`src/rtl/cache_mem_arbiter_if.sv`:
```
// Cache-to-RAM arbitration bundle: icache/dcache request/response plus the single RAM port.
// The master modport is the arbiter's view; slave is the caches/RAM environment.
interface cache_mem_arbiter_if #(
    parameter int ADDR_W = 32,
    parameter int DATA_W = 32
);
    logic              iREN;
    logic [ADDR_W-1:0] iaddr;
    logic              iwait;
    logic [DATA_W-1:0] iload;
    logic              dREN;
    logic              dWEN;
    logic [ADDR_W-1:0] daddr;
    logic [DATA_W-1:0] dstore;
    logic              dwait;
    logic [DATA_W-1:0] dload;
    logic              ramREN;
    logic              ramWEN;
    logic [ADDR_W-1:0] ramaddr;
    logic [DATA_W-1:0] ramstore;
    logic [DATA_W-1:0] ramload;
    logic [1:0]        ramstate;

    modport master (
        input  iREN, iaddr, dREN, dWEN, daddr, dstore, ramload, ramstate,
        output iwait, iload, dwait, dload, ramREN, ramWEN, ramaddr, ramstore
    );

    modport slave (
        output iREN, iaddr, dREN, dWEN, daddr, dstore, ramload, ramstate,
        input  iwait, iload, dwait, dload, ramREN, ramWEN, ramaddr, ramstore
    );
endinterface

```
`src/rtl/cache_mem_arbiter.sv`:
```
// Single-outstanding arbiter of icache/dcache misses onto one RAM port.
// Data wins by default; a saturating starvation counter forces an instruction grant.
module cache_mem_arbiter #(
    parameter int ADDR_W       = 32,
    parameter int DATA_W       = 32,
    parameter int STARVE_LIMIT = 4
) (
    input  logic                CLK,
    input  logic                nRST,
    cache_mem_arbiter_if.master bus
);
    localparam int SW = $clog2(STARVE_LIMIT + 1);

    localparam logic [1:0] IDLE   = 2'd0;
    localparam logic [1:0] IFETCH = 2'd1;
    localparam logic [1:0] DLOAD  = 2'd2;
    localparam logic [1:0] DSTORE = 2'd3;

    localparam logic [1:0] RAM_ACCESS = 2'd2;

    logic [1:0]        state, state_n;
    logic [ADDR_W-1:0] addr_q;
    logic [DATA_W-1:0] store_q;
    logic [DATA_W-1:0] iload_q, dload_q;
    logic [SW-1:0]     starve_cnt;

    logic owner_req, done, starved;

    // owner_req low in an active state means the owner abandoned the request
    always_comb begin
        owner_req = 1'b0;
        case (state)
            IFETCH:        owner_req = bus.iREN;
            DLOAD, DSTORE: owner_req = bus.dREN | bus.dWEN;
            default:       owner_req = 1'b0;
        endcase
    end

    assign done    = owner_req && (bus.ramstate == RAM_ACCESS);
    assign starved = (starve_cnt == SW'(STARVE_LIMIT));

    always_comb begin
        state_n = state;
        if (state == IDLE) begin
            if (bus.iREN && starved) state_n = IFETCH;
            else if (bus.dWEN)       state_n = DSTORE;
            else if (bus.dREN)       state_n = DLOAD;
            else if (bus.iREN)       state_n = IFETCH;
        end else if (!owner_req || done) begin
            state_n = IDLE;
        end
    end

    always_ff @(posedge CLK or negedge nRST) begin
        if (!nRST) begin
            state      <= IDLE;
            addr_q     <= '0;
            store_q    <= '0;
            iload_q    <= '0;
            dload_q    <= '0;
            starve_cnt <= '0;
        end else begin
            state <= state_n;
            if (state == IDLE && state_n != IDLE) begin
                addr_q <= (state_n == IFETCH) ? bus.iaddr : bus.daddr;
                if (state_n == DSTORE) store_q <= bus.dstore;
            end
            if (done && state == IFETCH) iload_q <= bus.ramload;
            if (done && state == DLOAD)  dload_q <= bus.ramload;
            if (done && state == IFETCH)
                starve_cnt <= '0;
            else if (bus.iREN && state != IFETCH && !starved)
                starve_cnt <= starve_cnt + 1'b1;
        end
    end

    // ERROR/BUSY/FREE all simply keep the enables up, so ERROR becomes a retry
    assign bus.ramREN   = owner_req && (state == IFETCH || state == DLOAD);
    assign bus.ramWEN   = owner_req && (state == DSTORE);
    assign bus.ramaddr  = addr_q;
    assign bus.ramstore = store_q;

    assign bus.iwait = !(done && state == IFETCH);
    assign bus.dwait = !(done && (state == DLOAD || state == DSTORE));
    assign bus.iload = (done && state == IFETCH) ? bus.ramload : iload_q;
    assign bus.dload = (done && state == DLOAD)  ? bus.ramload : dload_q;
endmodule

```
`src/flat_wrapper.sv`:
```
// flat-port wrapper written by rule: the top's interface ports become plain ports
module cache_mem_arbiter_flat 
#(
    parameter int ADDR_W       = 32,
    parameter int DATA_W       = 32,
    parameter int STARVE_LIMIT = 4
)
  (CLK, nRST, bus_iREN, bus_iaddr, bus_dREN, bus_dWEN, bus_daddr, bus_dstore, bus_ramload, bus_ramstate, bus_iwait, bus_iload, bus_dwait, bus_dload, bus_ramREN, bus_ramWEN, bus_ramaddr, bus_ramstore);
  cache_mem_arbiter_if #(.ADDR_W(ADDR_W), .DATA_W(DATA_W)) bus_i ();
  input  logic CLK;
  input  logic nRST;
  input wire logic [$bits(bus_i.iREN)-1:0] bus_iREN;
  input wire logic [$bits(bus_i.iaddr)-1:0] bus_iaddr;
  input wire logic [$bits(bus_i.dREN)-1:0] bus_dREN;
  input wire logic [$bits(bus_i.dWEN)-1:0] bus_dWEN;
  input wire logic [$bits(bus_i.daddr)-1:0] bus_daddr;
  input wire logic [$bits(bus_i.dstore)-1:0] bus_dstore;
  input wire logic [$bits(bus_i.ramload)-1:0] bus_ramload;
  input wire logic [$bits(bus_i.ramstate)-1:0] bus_ramstate;
  output wire logic [$bits(bus_i.iwait)-1:0] bus_iwait;
  output wire logic [$bits(bus_i.iload)-1:0] bus_iload;
  output wire logic [$bits(bus_i.dwait)-1:0] bus_dwait;
  output wire logic [$bits(bus_i.dload)-1:0] bus_dload;
  output wire logic [$bits(bus_i.ramREN)-1:0] bus_ramREN;
  output wire logic [$bits(bus_i.ramWEN)-1:0] bus_ramWEN;
  output wire logic [$bits(bus_i.ramaddr)-1:0] bus_ramaddr;
  output wire logic [$bits(bus_i.ramstore)-1:0] bus_ramstore;
  assign bus_i.iREN = bus_iREN;
  assign bus_i.iaddr = bus_iaddr;
  assign bus_i.dREN = bus_dREN;
  assign bus_i.dWEN = bus_dWEN;
  assign bus_i.daddr = bus_daddr;
  assign bus_i.dstore = bus_dstore;
  assign bus_i.ramload = bus_ramload;
  assign bus_i.ramstate = bus_ramstate;
  assign bus_iwait = bus_i.iwait;
  assign bus_iload = bus_i.iload;
  assign bus_dwait = bus_i.dwait;
  assign bus_dload = bus_i.dload;
  assign bus_ramREN = bus_i.ramREN;
  assign bus_ramWEN = bus_i.ramWEN;
  assign bus_ramaddr = bus_i.ramaddr;
  assign bus_ramstore = bus_i.ramstore;
  cache_mem_arbiter #(.ADDR_W(ADDR_W), .DATA_W(DATA_W), .STARVE_LIMIT(STARVE_LIMIT)) u_core (.CLK(CLK), .nRST(nRST), .bus(bus_i));
endmodule
```
`config.mk`:
```
export PLATFORM = ihp-sg13g2
export DESIGN_NAME = cache_mem_arbiter_flat
export DESIGN_NICKNAME = d
export VERILOG_FILES = /design/src/rtl/cache_mem_arbiter_if.sv /design/src/rtl/cache_mem_arbiter.sv /design/src/flat_wrapper.sv
export SDC_FILE = /design/constraint.sdc
export NUM_CORES = 1
export LEC_CHECK = 0
export BUFFER_PORTS_ARGS = -buffer_cell sg13g2_buf_2
export CORE_MARGIN = 25
export CORE_UTILIZATION = 33
export DETAILED_ROUTE_END_ITERATION = 6
export GPL_ROUTABILITY_DRIVEN = 0
export GPL_TIMING_DRIVEN = 0
export PLACE_DENSITY = 0.61
export SLEW_MARGIN = 20
export SYNTH_ARGS = -nofsm -noshare
export SYNTH_HDL_FRONTEND = slang
export SYNTH_SLANG_ARGS = --single-unit
```
`constraint.sdc`:
```
create_clock -name CLK -period 1.55 [get_ports CLK]
set_input_delay 0.31 -clock CLK [delete_from_list [all_inputs] [get_ports CLK]]
set_output_delay 0.31 -clock CLK [all_outputs]
set_load 0.005 [all_outputs]
```
== Word-level counts from Yosys, hierarchy flattened ==
Cells that the tools add are included.
W data, S select, Z words.

* $add $sub $neg: 1
* Equality and inequality tests: 8
* Muxes and demuxes: 12
* Bitwise gates (word level): 1
* Reduce and logical (&&, ||, !) cells: 22

{| class="wikitable"
|+ Operators by type and width
! cell !! count
|-
| $mux W32 || 3
|-
| $mux W2 || 6
|-
| $logic_and A1 B1 Y1 || 10
|-
| $eq A2 B2 Y1 const B || 4
|-
| $mux W3 || 2
|-
| $eq A2 B1 Y1 const B || 2
|-
| $logic_not A1 Y1 || 4
|-
| $reduce_bool A2 Y1 || 2
|-
| $add A3 B1 Y3 const B || 1
|-
| $eq A3 B3 Y1 const B || 1
|-
| $logic_or A1 B1 Y1 || 3
|-
| $logic_not A2 Y1 || 1
|-
| $ne A2 B1 Y1 const B || 1
|-
| $pmux W1 S2 || 1
|-
| $reduce_and A2 Y1 || 1
|-
| $reduce_or A2 Y1 || 1
|-
| $or A1 B1 Y1 || 1
|}

* Register bits: 133
* Input port bits: 135
* Logic and storage cells: 50

== Depth between registers and ports, before layout ==
Gate-level depths: netlist of the first run.

* Word-level depth: 10
* Mapped depth: 9
* Mapped depth without buffers: 6

== Worst setup path before layout of the first run ==
OpenSTA, ideal clock, no wires.

* Kind: input port to output port
* Start: in bus_ramstate[0]
* End: out bus_dload[10]
* Arrival time: 999 ps
* Required time: 1240 ps
* Slack: 241 ps
* Cell stages on the path: 5
* Cell sequence: nand2b_1 > or2_1 > nor2_2 > buf_8 > mux2_1

* Word-level cells in the longest chain between the ends: 4

{| class="wikitable"
|+ Ends and longest elaborated chain
! item !! RTL line !! text
|-
| from (decl) || flat_wrapper.sv:19 || <nowiki>input wire logic [$bits(bus_i.ramstate)-1:0] bus_ramstate;</nowiki>
|-
| $eq A2 B2 Y1 || cache_mem_arbiter.sv:39 || <nowiki>assign done = owner_req && (bus.ramstate == RAM_ACCESS);</nowiki>
|-
| $logic_and A1 B1 Y1 || cache_mem_arbiter.sv:39 ||
|-
| $logic_and A1 B1 Y1 || cache_mem_arbiter.sv:86 || <nowiki>assign bus.dload = (done && state == DLOAD) ? bus.ramload : dload_q;</nowiki>
|-
| $mux W32 || cache_mem_arbiter.sv:86 ||
|-
| to (decl) || flat_wrapper.sv:23 || <nowiki>output wire logic [$bits(bus_i.dload)-1:0] bus_dload;</nowiki>
|}

No other way between the ends.

== Worst setup path in the final report of the first run ==
* Start: reg u_core.state[0]
* End: out bus_iload[7]

* Word-level cells in the longest chain between the ends: 6

{| class="wikitable"
|+ Ends and longest elaborated chain
! item !! RTL line !! text
|-
| from (decl) || cache_mem_arbiter.sv:21 || <nowiki>logic [1:0] state, state_n;</nowiki>
|-
| from (signal assigned) || cache_mem_arbiter.sv:63 || <nowiki>state <= state_n;</nowiki>
|-
| $eq A2 B2 Y1 || cache_mem_arbiter.sv:32 || <nowiki>case (state)</nowiki>
|-
| $reduce_or A2 Y1 || cache_mem_arbiter.sv:32 ||
|-
| $pmux W1 S2 || cache_mem_arbiter.sv:32 ||
|-
| $logic_and A1 B1 Y1 || cache_mem_arbiter.sv:39 ||
|-
| $logic_and A1 B1 Y1 (*) || cache_mem_arbiter.sv:85 || <nowiki>assign bus.iload = (done && state == IFETCH) ? bus.ramload : iload_q;</nowiki>
|-
| $mux W32 (*) || cache_mem_arbiter.sv:85 ||
|-
| to (decl) || flat_wrapper.sv:21 || <nowiki>output wire logic [$bits(bus_i.iload)-1:0] bus_iload;</nowiki>
|}

Mark *: on every way between the ends. The rest lies on a longest branch, timed or not.

==> flow_summary.yaml, run 1 <==
cells_and_area:
  stdcell_count: 961
  drive_above_1_share: 0.405
  area_growth_pct: 51.7
  antenna-diode-count: 0
  fillers: 1800
  nets: 1093
  final_cell_area_um2: 16800
sta:
  finClkSkew_ps: 4.67
  final-hold-violation-count: 0
  slew_headroom: 0.893
  finalSetupTns_ps: -9820
  drv_fanout: 1
  worstMarginPinSlew_ps: 267
  finalWorstSetupSlack_ps: -207
  grt_setup_unrepaired: "true"
  fmax_mhz: 569
  period_needed_ps: 1760
  fin_crit_sh: 1.13
  setup_viol_count_final: 81
  slew_violations: 0
drt:
  drc: 0
  via_per_inst: 5.61
  drt_iter0_markers: 280
  drt-pass1-iter-count: 4
  top_layer_used: "Metal5"
  wl_metal4_um: 276
  wire_per_inst_um: 34.5
  ant_nets: 0
  routed_wl_um: 33200
  vias: 5395
  wl_metal3_um: 16700
  wl_metal2_um: 16200
clock_network:
  insertion_delay_ps: 360
  cts_buffer_depth: 3
  cts_buffers: 49
  clk_pin_slew_ps: 30
  cts_hold_buf: 0
  cts_max_level: 5
  cts_tree: "done"
  root_buffer: "buf_8"
  cts_num_sinks: 133
worst_setup_path:
  end_kind: "output port"
  start_kind: "flip-flop"
  critPathMaxFanout: 5
  path_class: "reg -> out"
  crit_arrival_ps: 1450
  cp.required_ps: 1240
floorplanning:
  rows: 48
  die_w_um: 233
  die_area_um2: 54500
  boundaryPins: 267
  start_util: 0.335
  dieHeight_um: 233
  core-area_um2: 33200
  nWellTaps: 0
placed_design:
  numPortBuffers: 266
  dpl_cell_area_um2: 13900
  detailed_place_hpwl_um: 25000
  dp_cells: 789
  pre_cts_slack_ps: -608
synth:
  seq_area_frac_synth: 0.587
  synth_top_cells_by_count: "133 x dfrbpq_1, 98 x nand3_1, 96 x mux2_1, 32 x a22oi_1, 32 x and2_1"
  yosys-top-cells-area: "dfrbpq_1 59%, mux2_1 16%, nand3_1 8.0%"
  yosysTopAreaCell: "dfrbpq_1"
  synthFlopType: "dfrbpq_1"
  yosysUniqueCellTypes: 28
  yosys.area.top_type_share: 0.587
  syn_nets: 602
  synth.avg_cell_area_um2: 23.8
  synth-seq-cells: 133
  netlist_area_um2: 11100
  synthCells: 467
  yosysMostFrequentCell: "dfrbpq_1"
  yosys_warnings: 1
status:
  run_status: "finished, violations left"
  violations: "max-fanout violations, negative setup slack"
power_and_ir_drop:
  p_total_mw: 18.0
  vdd_drop_max_mv: 15.8
  power_density_nw_per_um2: 1070
  p_leak_nw: 1190
global_route:
  grt_overflow: 0
  grt_pass1_wl_um: 45900
  grt_use_total: 0.0774
  antenna_found_initial: 0
  grt_max_degree: 17
  grt_pass1_vias: 5707
min_path:
  hold_path_class: "in -> reg"
run:
  cap_violations: 0
-- state kept, by name, summed over array words and instances (netlist names) --
signal               count
u_core.bus.ramaddr      32
u_core.bus.ramstore     32
u_core.dload_q          32
u_core.iload_q          32
u_core.starve_cnt        3
u_core.state             2
-- logic make-up after synthesis --
kind of cell	synth area share
compound gates	0.0403
xor+xnor	0.00262
buf+inv	0.0899
flops	0.587
mux	0.157
simple gates	0.123
-- final timing paths --
path | startpoint | to | slack, ps | depth (start not counted)
worst min register to register | u_core.bus.ramstore[7]$_DFFE_PN0P_ | u_core.bus.ramstore[7]$_DFFE_PN0P_ | 310 | 1
max in group asynchronous | nRST | u_core.iload_q[30]$_DFF_PN0_ | 470 | 5
worst max-delay path | u_core.state[0]$_DFF_PN0_ | bus_iload[7] | -210 | 9
min in group asynchronous | nRST | u_core.iload_q[22]$_DFF_PN0_ | 440 | 3
worst max register to register | u_core.state[0]$_DFF_PN0_ | u_core.iload_q[23]$_DFF_PN0_ | -190 | 18
worst min-delay path | bus_iaddr[24] | u_core.bus.ramaddr[24]$_DFFE_PN0P_ | 130 | 3
-- per-stage QoR --
step           hold WS, ps   util
3_5_place_dp           310  0.420
5_1_grt                101  0.507
6_report               129  0.507
3_3_place_gp           308  0.407
4_1_cts                108  0.493
2_1_floorplan          307      -
-- final cells by class --
class                           count  area [um^2]  share of cell area
Buffer                             37         1030              0.0612
Timing Repair Buffer              441         4100               0.243
Multi-Input combinational cell    290         3600               0.214
Clock inverter                      5         27.2             0.00162
Sequential cell                   133         6520               0.387
Inverter                            6         61.7             0.00366
Clock buffer                       49         1500              0.0893
-- critical path, cell delays in order (launching register included) --
cell      delay [ps]
dfrbpq_2         190
buf_8             70
nand2b_2          40
or2_1            130
nor2_2           100
buf_8            120
buf_16            80
buf_1             80
mux2_1           180
buf_2             90
-- cell usage in the layout (no fill, tap or decap), drive strengths merged, types with 3 or more instances in the layout --
cell and count:
inv 11, o21ai 3, or2 5, a22oi 32
nand3 98, a21o 3, buf 527, mux2 96
dfrbpq 133, nand2 3, and2 32, nor2 7
-- layer usage --
metal   vias to the layer above  track usage
Metal1                     2775            -
Metal2                     2541        0.170
Metal3                       75        0.141
Metal4                        4     0.000319
Metal5                        -            0
-- repair_timing --
item | CTS | global route
gates resized for setup | 52 | 12
pin swaps | 4 | 4
endpoints found under the setup margin | 117 | 100
setup buffers | 69 | 60
-- where the power goes --
group	switching, mW	internal (mW)
Sequential	0.437	7.05
Combinational	2.66	3.55
Clock	1.27	3.06
Power figures use the tool's default switching activity.
==> run 2: changes to the inputs <==
--- a/config.mk
+++ b/config.mk
@@ -7,11 +7,11 @@
 export LEC_CHECK = 0
 export BUFFER_PORTS_ARGS = -buffer_cell sg13g2_buf_2
 export CORE_MARGIN = 25
-export CORE_UTILIZATION = 33
+export CORE_UTILIZATION = 50
 export DETAILED_ROUTE_END_ITERATION = 6
 export GPL_ROUTABILITY_DRIVEN = 0
 export GPL_TIMING_DRIVEN = 0
-export PLACE_DENSITY = 0.61
+export PLACE_DENSITY = 0.85
 export SLEW_MARGIN = 20
 export SYNTH_ARGS = -nofsm -noshare
 export SYNTH_HDL_FRONTEND = slang
==> constraint.sdc (replaced) <==
create_clock -name CLK -period 2.25 [get_ports CLK]
set_input_delay 0.225 -clock CLK [delete_from_list [all_inputs] [get_ports CLK]]
set_output_delay 0.225 -clock CLK [all_outputs]
set_load 0.005 [all_outputs]
==> run 2 against run 1 <==
Effect of this change: the run ends with max-fanout violations unresolved; register-to-register slack improved by 560 ps; global-route usage grew 2.3 points; power fell by 34%; design area decreased by 8.3%; largest cell class unchanged; largest power group unchanged; critical path type unchanged; combinational power shrank 40%; utilization rose by 20 points; clock skew grew 3.0 ps; clock-buffer cell count unchanged; first-iteration DRC count increased by 39%.
==> flow_summary.yaml, run 2 (same netlist as run 1, synthesis figures left out) <==
run:
  cap_violations: 0
worst_setup_path:
  critical_path.max_stage_delay_ps: 230
  critPathMaxFanout: 8
  startpoint: "u_core.state[1]$_DFF_PN0_"
  cp.required_ps: 2030
  start_kind: "flip-flop"
  crit_chain: "nand2b_2, or2_1, nor2_1, buf_4, buf_2, buf_8, buf_1, mux2_1, buf_2"
  end_kind: "output port"
  slowest_stage: "mux2_1"
  r2r-start: "u_core.state[0]$_DFF_PN0_"
  path_class: "reg -> out"
  critPathMostFrequentCell: "buf_2"
  crit_arrival_ps: 1860
global_route:
  grt_pass1_wl_um: 44100
  grt_use_total: 0.101
  grt_pass1_vias: 5445
  grt_max_degree: 17
  antenna_found_initial: 0
  grt_overflow: 0
clock_network:
  cts_hold_buf: 0
  cts_num_sinks: 133
  cts_max_level: 5
  cts_buffers: 49
  clk_pin_slew_ps: 30
  cts_buffer_depth: 3
  root_buffer: "buf_8"
  insertion_delay_ps: 360
  cts_tree: "done"
floorplanning:
  nWellTaps: 0
  boundaryPins: 267
  die_area_um2: 39600
  dieHeight_um: 199
  start_util: 0.508
  rows: 39
  core-area_um2: 21900
  die_w_um: 199
min_path:
  hold_path_class: "in -> reg"
  min_from: "bus_iaddr[22]"
power_and_ir_drop:
  vdd_drop_max_mv: 8.01
  p_leak_nw: 569
  power_density_nw_per_um2: 769
sta:
  slew_headroom: 0.888
  drv_fanout: 1
  fin_crit_sh: 0.926
  slew_violations: 0
  finalWorstSetupSlack_ps: 167
  grt_setup_unrepaired: "false"
  worstMarginPinSlew_ps: 280
  fmax_mhz: 480
  holdWs_ps: 49.9
  final-hold-violation-count: 0
  setup_viol_count_final: 0
  period_needed_ps: 2080
  finClkSkew_ps: 7.69
  finalSetupTns_ps: 0
cells_and_area:
  final_cell_area_um2: 15400
  antenna-diode-count: 0
  layout_common_cells: "273 x buf_2, 133 x dfrbpq_1, 98 x nand3_1"
  fillers: 871
  mostFrequentLayoutCell: "buf_2"
  area_growth_pct: 39.1
  stdcell_count: 841
  drive_above_1_share: 0.430
  nets: 973
drt:
  via_per_inst: 6.26
  drt-pass1-iter-count: 5
  drt_iter0_markers: 389
  ant_nets: 0
  drc: 0
  wire_per_inst_um: 36.4
  routed_wl_um: 30700
  vias: 5262
placed_design:
  detailed_place_hpwl_um: 24500
  pre_cts_slack_ps: 342
  dp_cells: 786
  numPortBuffers: 266
  dpl_cell_area_um2: 13900
status:
  violations: "max-fanout violations"
  run_status: "finished, violations left"
==> run 2: cell count changes in the layout (fill, tap and decap cells not counted), sizes merged <==
cell  before  now
buf      527  407
==> run 2: area by class of cell <==
type / count / area, um^2 / area share
sequential: 133 / 6520 / 0.422
multi-input combinational: 290 / 3590 / 0.232
timing repair buffer: 320 / 2810 / 0.182
clock buffer: 49 / 1500 / 0.0974
buffer: 38 / 936 / 0.0606
inverter: 6 / 61.7 / 0.00399
clock inverter: 5 / 27.2 / 0.00176
==> run 2: critical path: cells and delay by family, from the launching register on <==
kind,cells,cell delay [ps]
buf+inv,5,720
simple gates,3,350
mux,1,230
flops,1,200
==> run 2: repair_timing <==
item	CTS	global route
setup buffers	0	0
resized for setup	1	1
pin swaps	0	0
setup endpoints to repair	2	1
hold endpoints to repair	0	0
==> run 2: worst paths after layout <==
check | slack (ps) | depth (start not counted) | to
max | 170 | 9 | bus_iload[22]
min | 50 | 3 | u_core.bus.ramaddr[22]$_DFFE_PN0P_
max reg2reg | 370 | 11 | u_core.bus.ramaddr[10]$_DFFE_PN0P_
min reg2reg | 310 | 1 | u_core.bus.ramstore[13]$_DFFE_PN0P_
max in group asynchronous | 1260 | 5 | u_core.bus.ramstore[24]$_DFFE_PN0P_
min in group asynchronous | 250 | 2 | u_core.bus.ramaddr[31]$_DFFE_PN0P_
==> run 2: stage by stage <==
step / util / power (mW)
floorplan: - / 7.18
global placement: 0.618 / 8.61
detailed placement: 0.636 / 8.89
CTS: 0.706 / 11.9
global route: 0.706 / 12.4
finish: 0.706 / 11.9
==> run 2: power by group <==
group	internal (mW)	switching [mW]
clock	2.11	0.872
combinational	2.06	1.65
sequential	4.85	0.338
total	9.02	2.86
==> run 2: per-layer routing <==
layer | track usage | wire length [um]
Metal2 | 0.247 | 15400
Metal3 | 0.161 | 13900
Metal4 | 0.00383 | 1340
Metal5 | 0 | 0
==> run 3: changes to the inputs <==
--- a/config.mk
+++ b/config.mk
@@ -6,12 +6,13 @@
 export NUM_CORES = 1
 export LEC_CHECK = 0
 export BUFFER_PORTS_ARGS = -buffer_cell sg13g2_buf_2
+export CAP_MARGIN = 40
 export CORE_MARGIN = 25
-export CORE_UTILIZATION = 50
+export CORE_UTILIZATION = 54
 export DETAILED_ROUTE_END_ITERATION = 6
 export GPL_ROUTABILITY_DRIVEN = 0
 export GPL_TIMING_DRIVEN = 0
-export PLACE_DENSITY = 0.85
+export PLACE_DENSITY = 0.91
 export SLEW_MARGIN = 20
 export SYNTH_ARGS = -nofsm -noshare
 export SYNTH_HDL_FRONTEND = slang
==> run 3 against run 2 <==
Effect of this change: the run still ends with max-fanout violations unresolved; first-iteration DRC count rose by 6.2%; hold slack got worse by 1.9 ps; die area fell by 5.6%; critical path type unchanged; largest cell class unchanged; largest power group unchanged.
==> flow_summary.yaml, run 3 (same netlist as run 1, synthesis figures left out) <==
cells_and_area:
  area_growth_pct: 39.0
  nets: 972
  antenna-diode-count: 0
  final_cell_area_um2: 15400
  drive_above_1_share: 0.430
  layout_common_cells: "272 x buf_2, 133 x dfrbpq_1, 98 x nand3_1"
  fillers: 715
  mostFrequentLayoutCell: "buf_2"
  fin_util: 0.774
drt:
  wl_metal2_um: 17000
  wire_per_inst_um: 39.1
  drt_iter0_markers: 413
  via_per_inst: 6.36
  vias: 5343
  routed_wl_um: 32800
  wl_metal4_um: 1140
  ant_nets: 0
  drt-pass1-iter-count: 4
  drc: 0
  wl_metal3_um: 14700
sta:
  fmax_mhz: 470
  period_needed_ps: 2130
  finalWorstSetupSlack_ps: 122
  final-hold-violation-count: 0
  grt_setup_unrepaired: "false"
  worstMarginPinSlew_ps: 278
  drv_fanout: 1
  setup_viol_count_final: 0
  finClkSkew_ps: 12.8
  slew_headroom: 0.889
  slew_violations: 0
  finalSetupTns_ps: 0
  fin_crit_sh: 0.946
  holdWs_ps: 48.0
global_route:
  grt_pass1_wl_um: 46700
  grt_pass1_vias: 5520
  antenna_found_initial: 0
  grt_max_degree: 17
  grt_use_total: 0.115
  grt_overflow: 0
min_path:
  hold_end: "u_core.bus.ramstore[2]$_DFFE_PN0P_"
  min_path_cells: 2
  hold_path_class: "in -> reg"
  min_from: "bus_dstore[2]"
worst_setup_path:
  end_kind: "output port"
  r2r-start: "u_core.state[0]$_DFF_PN0_"
  start_kind: "flip-flop"
  critPathMostFrequentCell: "buf_2"
  timing.rr.end: "u_core.bus.ramaddr[6]$_DFFE_PN0P_"
  crit_arrival_ps: 1900
  reg2reg_slack_ps: 370
  crit_chain: "nand2b_2, or2_1, nor2_1, buf_4, buf_2, buf_8, buf_1, mux2_1, buf_2"
  cp.required_ps: 2030
  critPathMaxFanout: 8
  cp_top_family: "buffers and inverters"
  slowest_stage: "mux2_1"
  path_class: "reg -> out"
  critical_path.max_stage_delay_ps: 250
  crit_buf_inv: 5
  reg2reg_depth: 11
floorplanning:
  die_area_um2: 37400
  core-area_um2: 19900
  boundaryPins: 267
  die_w_um: 193
  nWellTaps: 0
  rows: 37
  start_util: 0.557
  dieHeight_um: 193
clock_network:
  insertion_delay_ps: 370
  cts_tree: "done"
  cts_hold_buf: 0
  cts_max_level: 5
  root_buffer: "buf_8"
  cts_buffers: 49
  cts_num_sinks: 133
  cts_buffer_depth: 3
  clk_pin_slew_ps: 20
  cts-resized-gates: 0
  postCtsSetupRepairBufs: 0
placed_design:
  pre_cts_slack_ps: 361
  dpl_cell_area_um2: 13900
  numPortBuffers: 266
  detailed_place_hpwl_um: 24700
power_and_ir_drop:
  p_leak_nw: 451
  vdd_drop_max_mv: 17.6
  power_density_nw_per_um2: 778
status:
  violations: "max-fanout violations"
  run_status: "finished, violations left"
run:
  cap_violations: 0
==> run 3: changes by cell type in the layout (fill, tap and decap cells not counted), sizes merged <==
cell / change
buf: -1
==> run 3: worst max path at each step <==
stage / start / endpoint / slack (ps) / depth (start not counted)
after global routing: u_core.state[1]$_DFF_PN0_ / bus_iload[10] / 30 / 9
after CTS: u_core.state[1]$_DFF_PN0_ / bus_iload[22] / 2 / 9
final: u_core.state[1]$_DFF_PN0_ / bus_iload[23] / 120 / 9
after floorplan: bus_ramstate[0] / bus_dload[10] / 1110 / 5
after global placement: nRST / u_core.dload_q[7]$_DFF_PN0_ / 220 / 1
after detailed placement: bus_iREN / bus_iload[23] / 360 / 10
==> run 3: report_power, final <==
| group | switching [mW] | internal [mW] | total (mW) |
|---|---|---|---|
| combinational | 1.73 | 2.06 | 3.78 |
| clock | 0.891 | 2.11 | 3.00 |
| sequential | 0.363 | 4.85 | 5.22 |
==> run 3: layer usage <==
layer	GRT usage	share of wire
Metal5	0	0
Metal4	0.000121	0.035
Metal3	0.178	0.45
Metal2	0.295	0.52
==> run 3: cell type report <==
class	instances	area [um^2]	share of cell area
sequential	133	6520	0.422
multi-input combinational	290	3590	0.233
timing repair buffer	319	2800	0.181
clock buffer	49	1500	0.0975
buffer	38	936	0.0607
inverter	6	61.7	0.00400
clock inverter	5	27.2	0.00176
==> run 3: per-stage QoR <==
stage / instances / power [mW]
2_1_floorplan: 467 / 7.18
4_1_cts: 840 / 12.0
6_report: 840 / 12.0
3_5_place_dp: 786 / 8.91
3_3_place_gp: 733 / 8.60
5_1_grt: 840 / 12.5
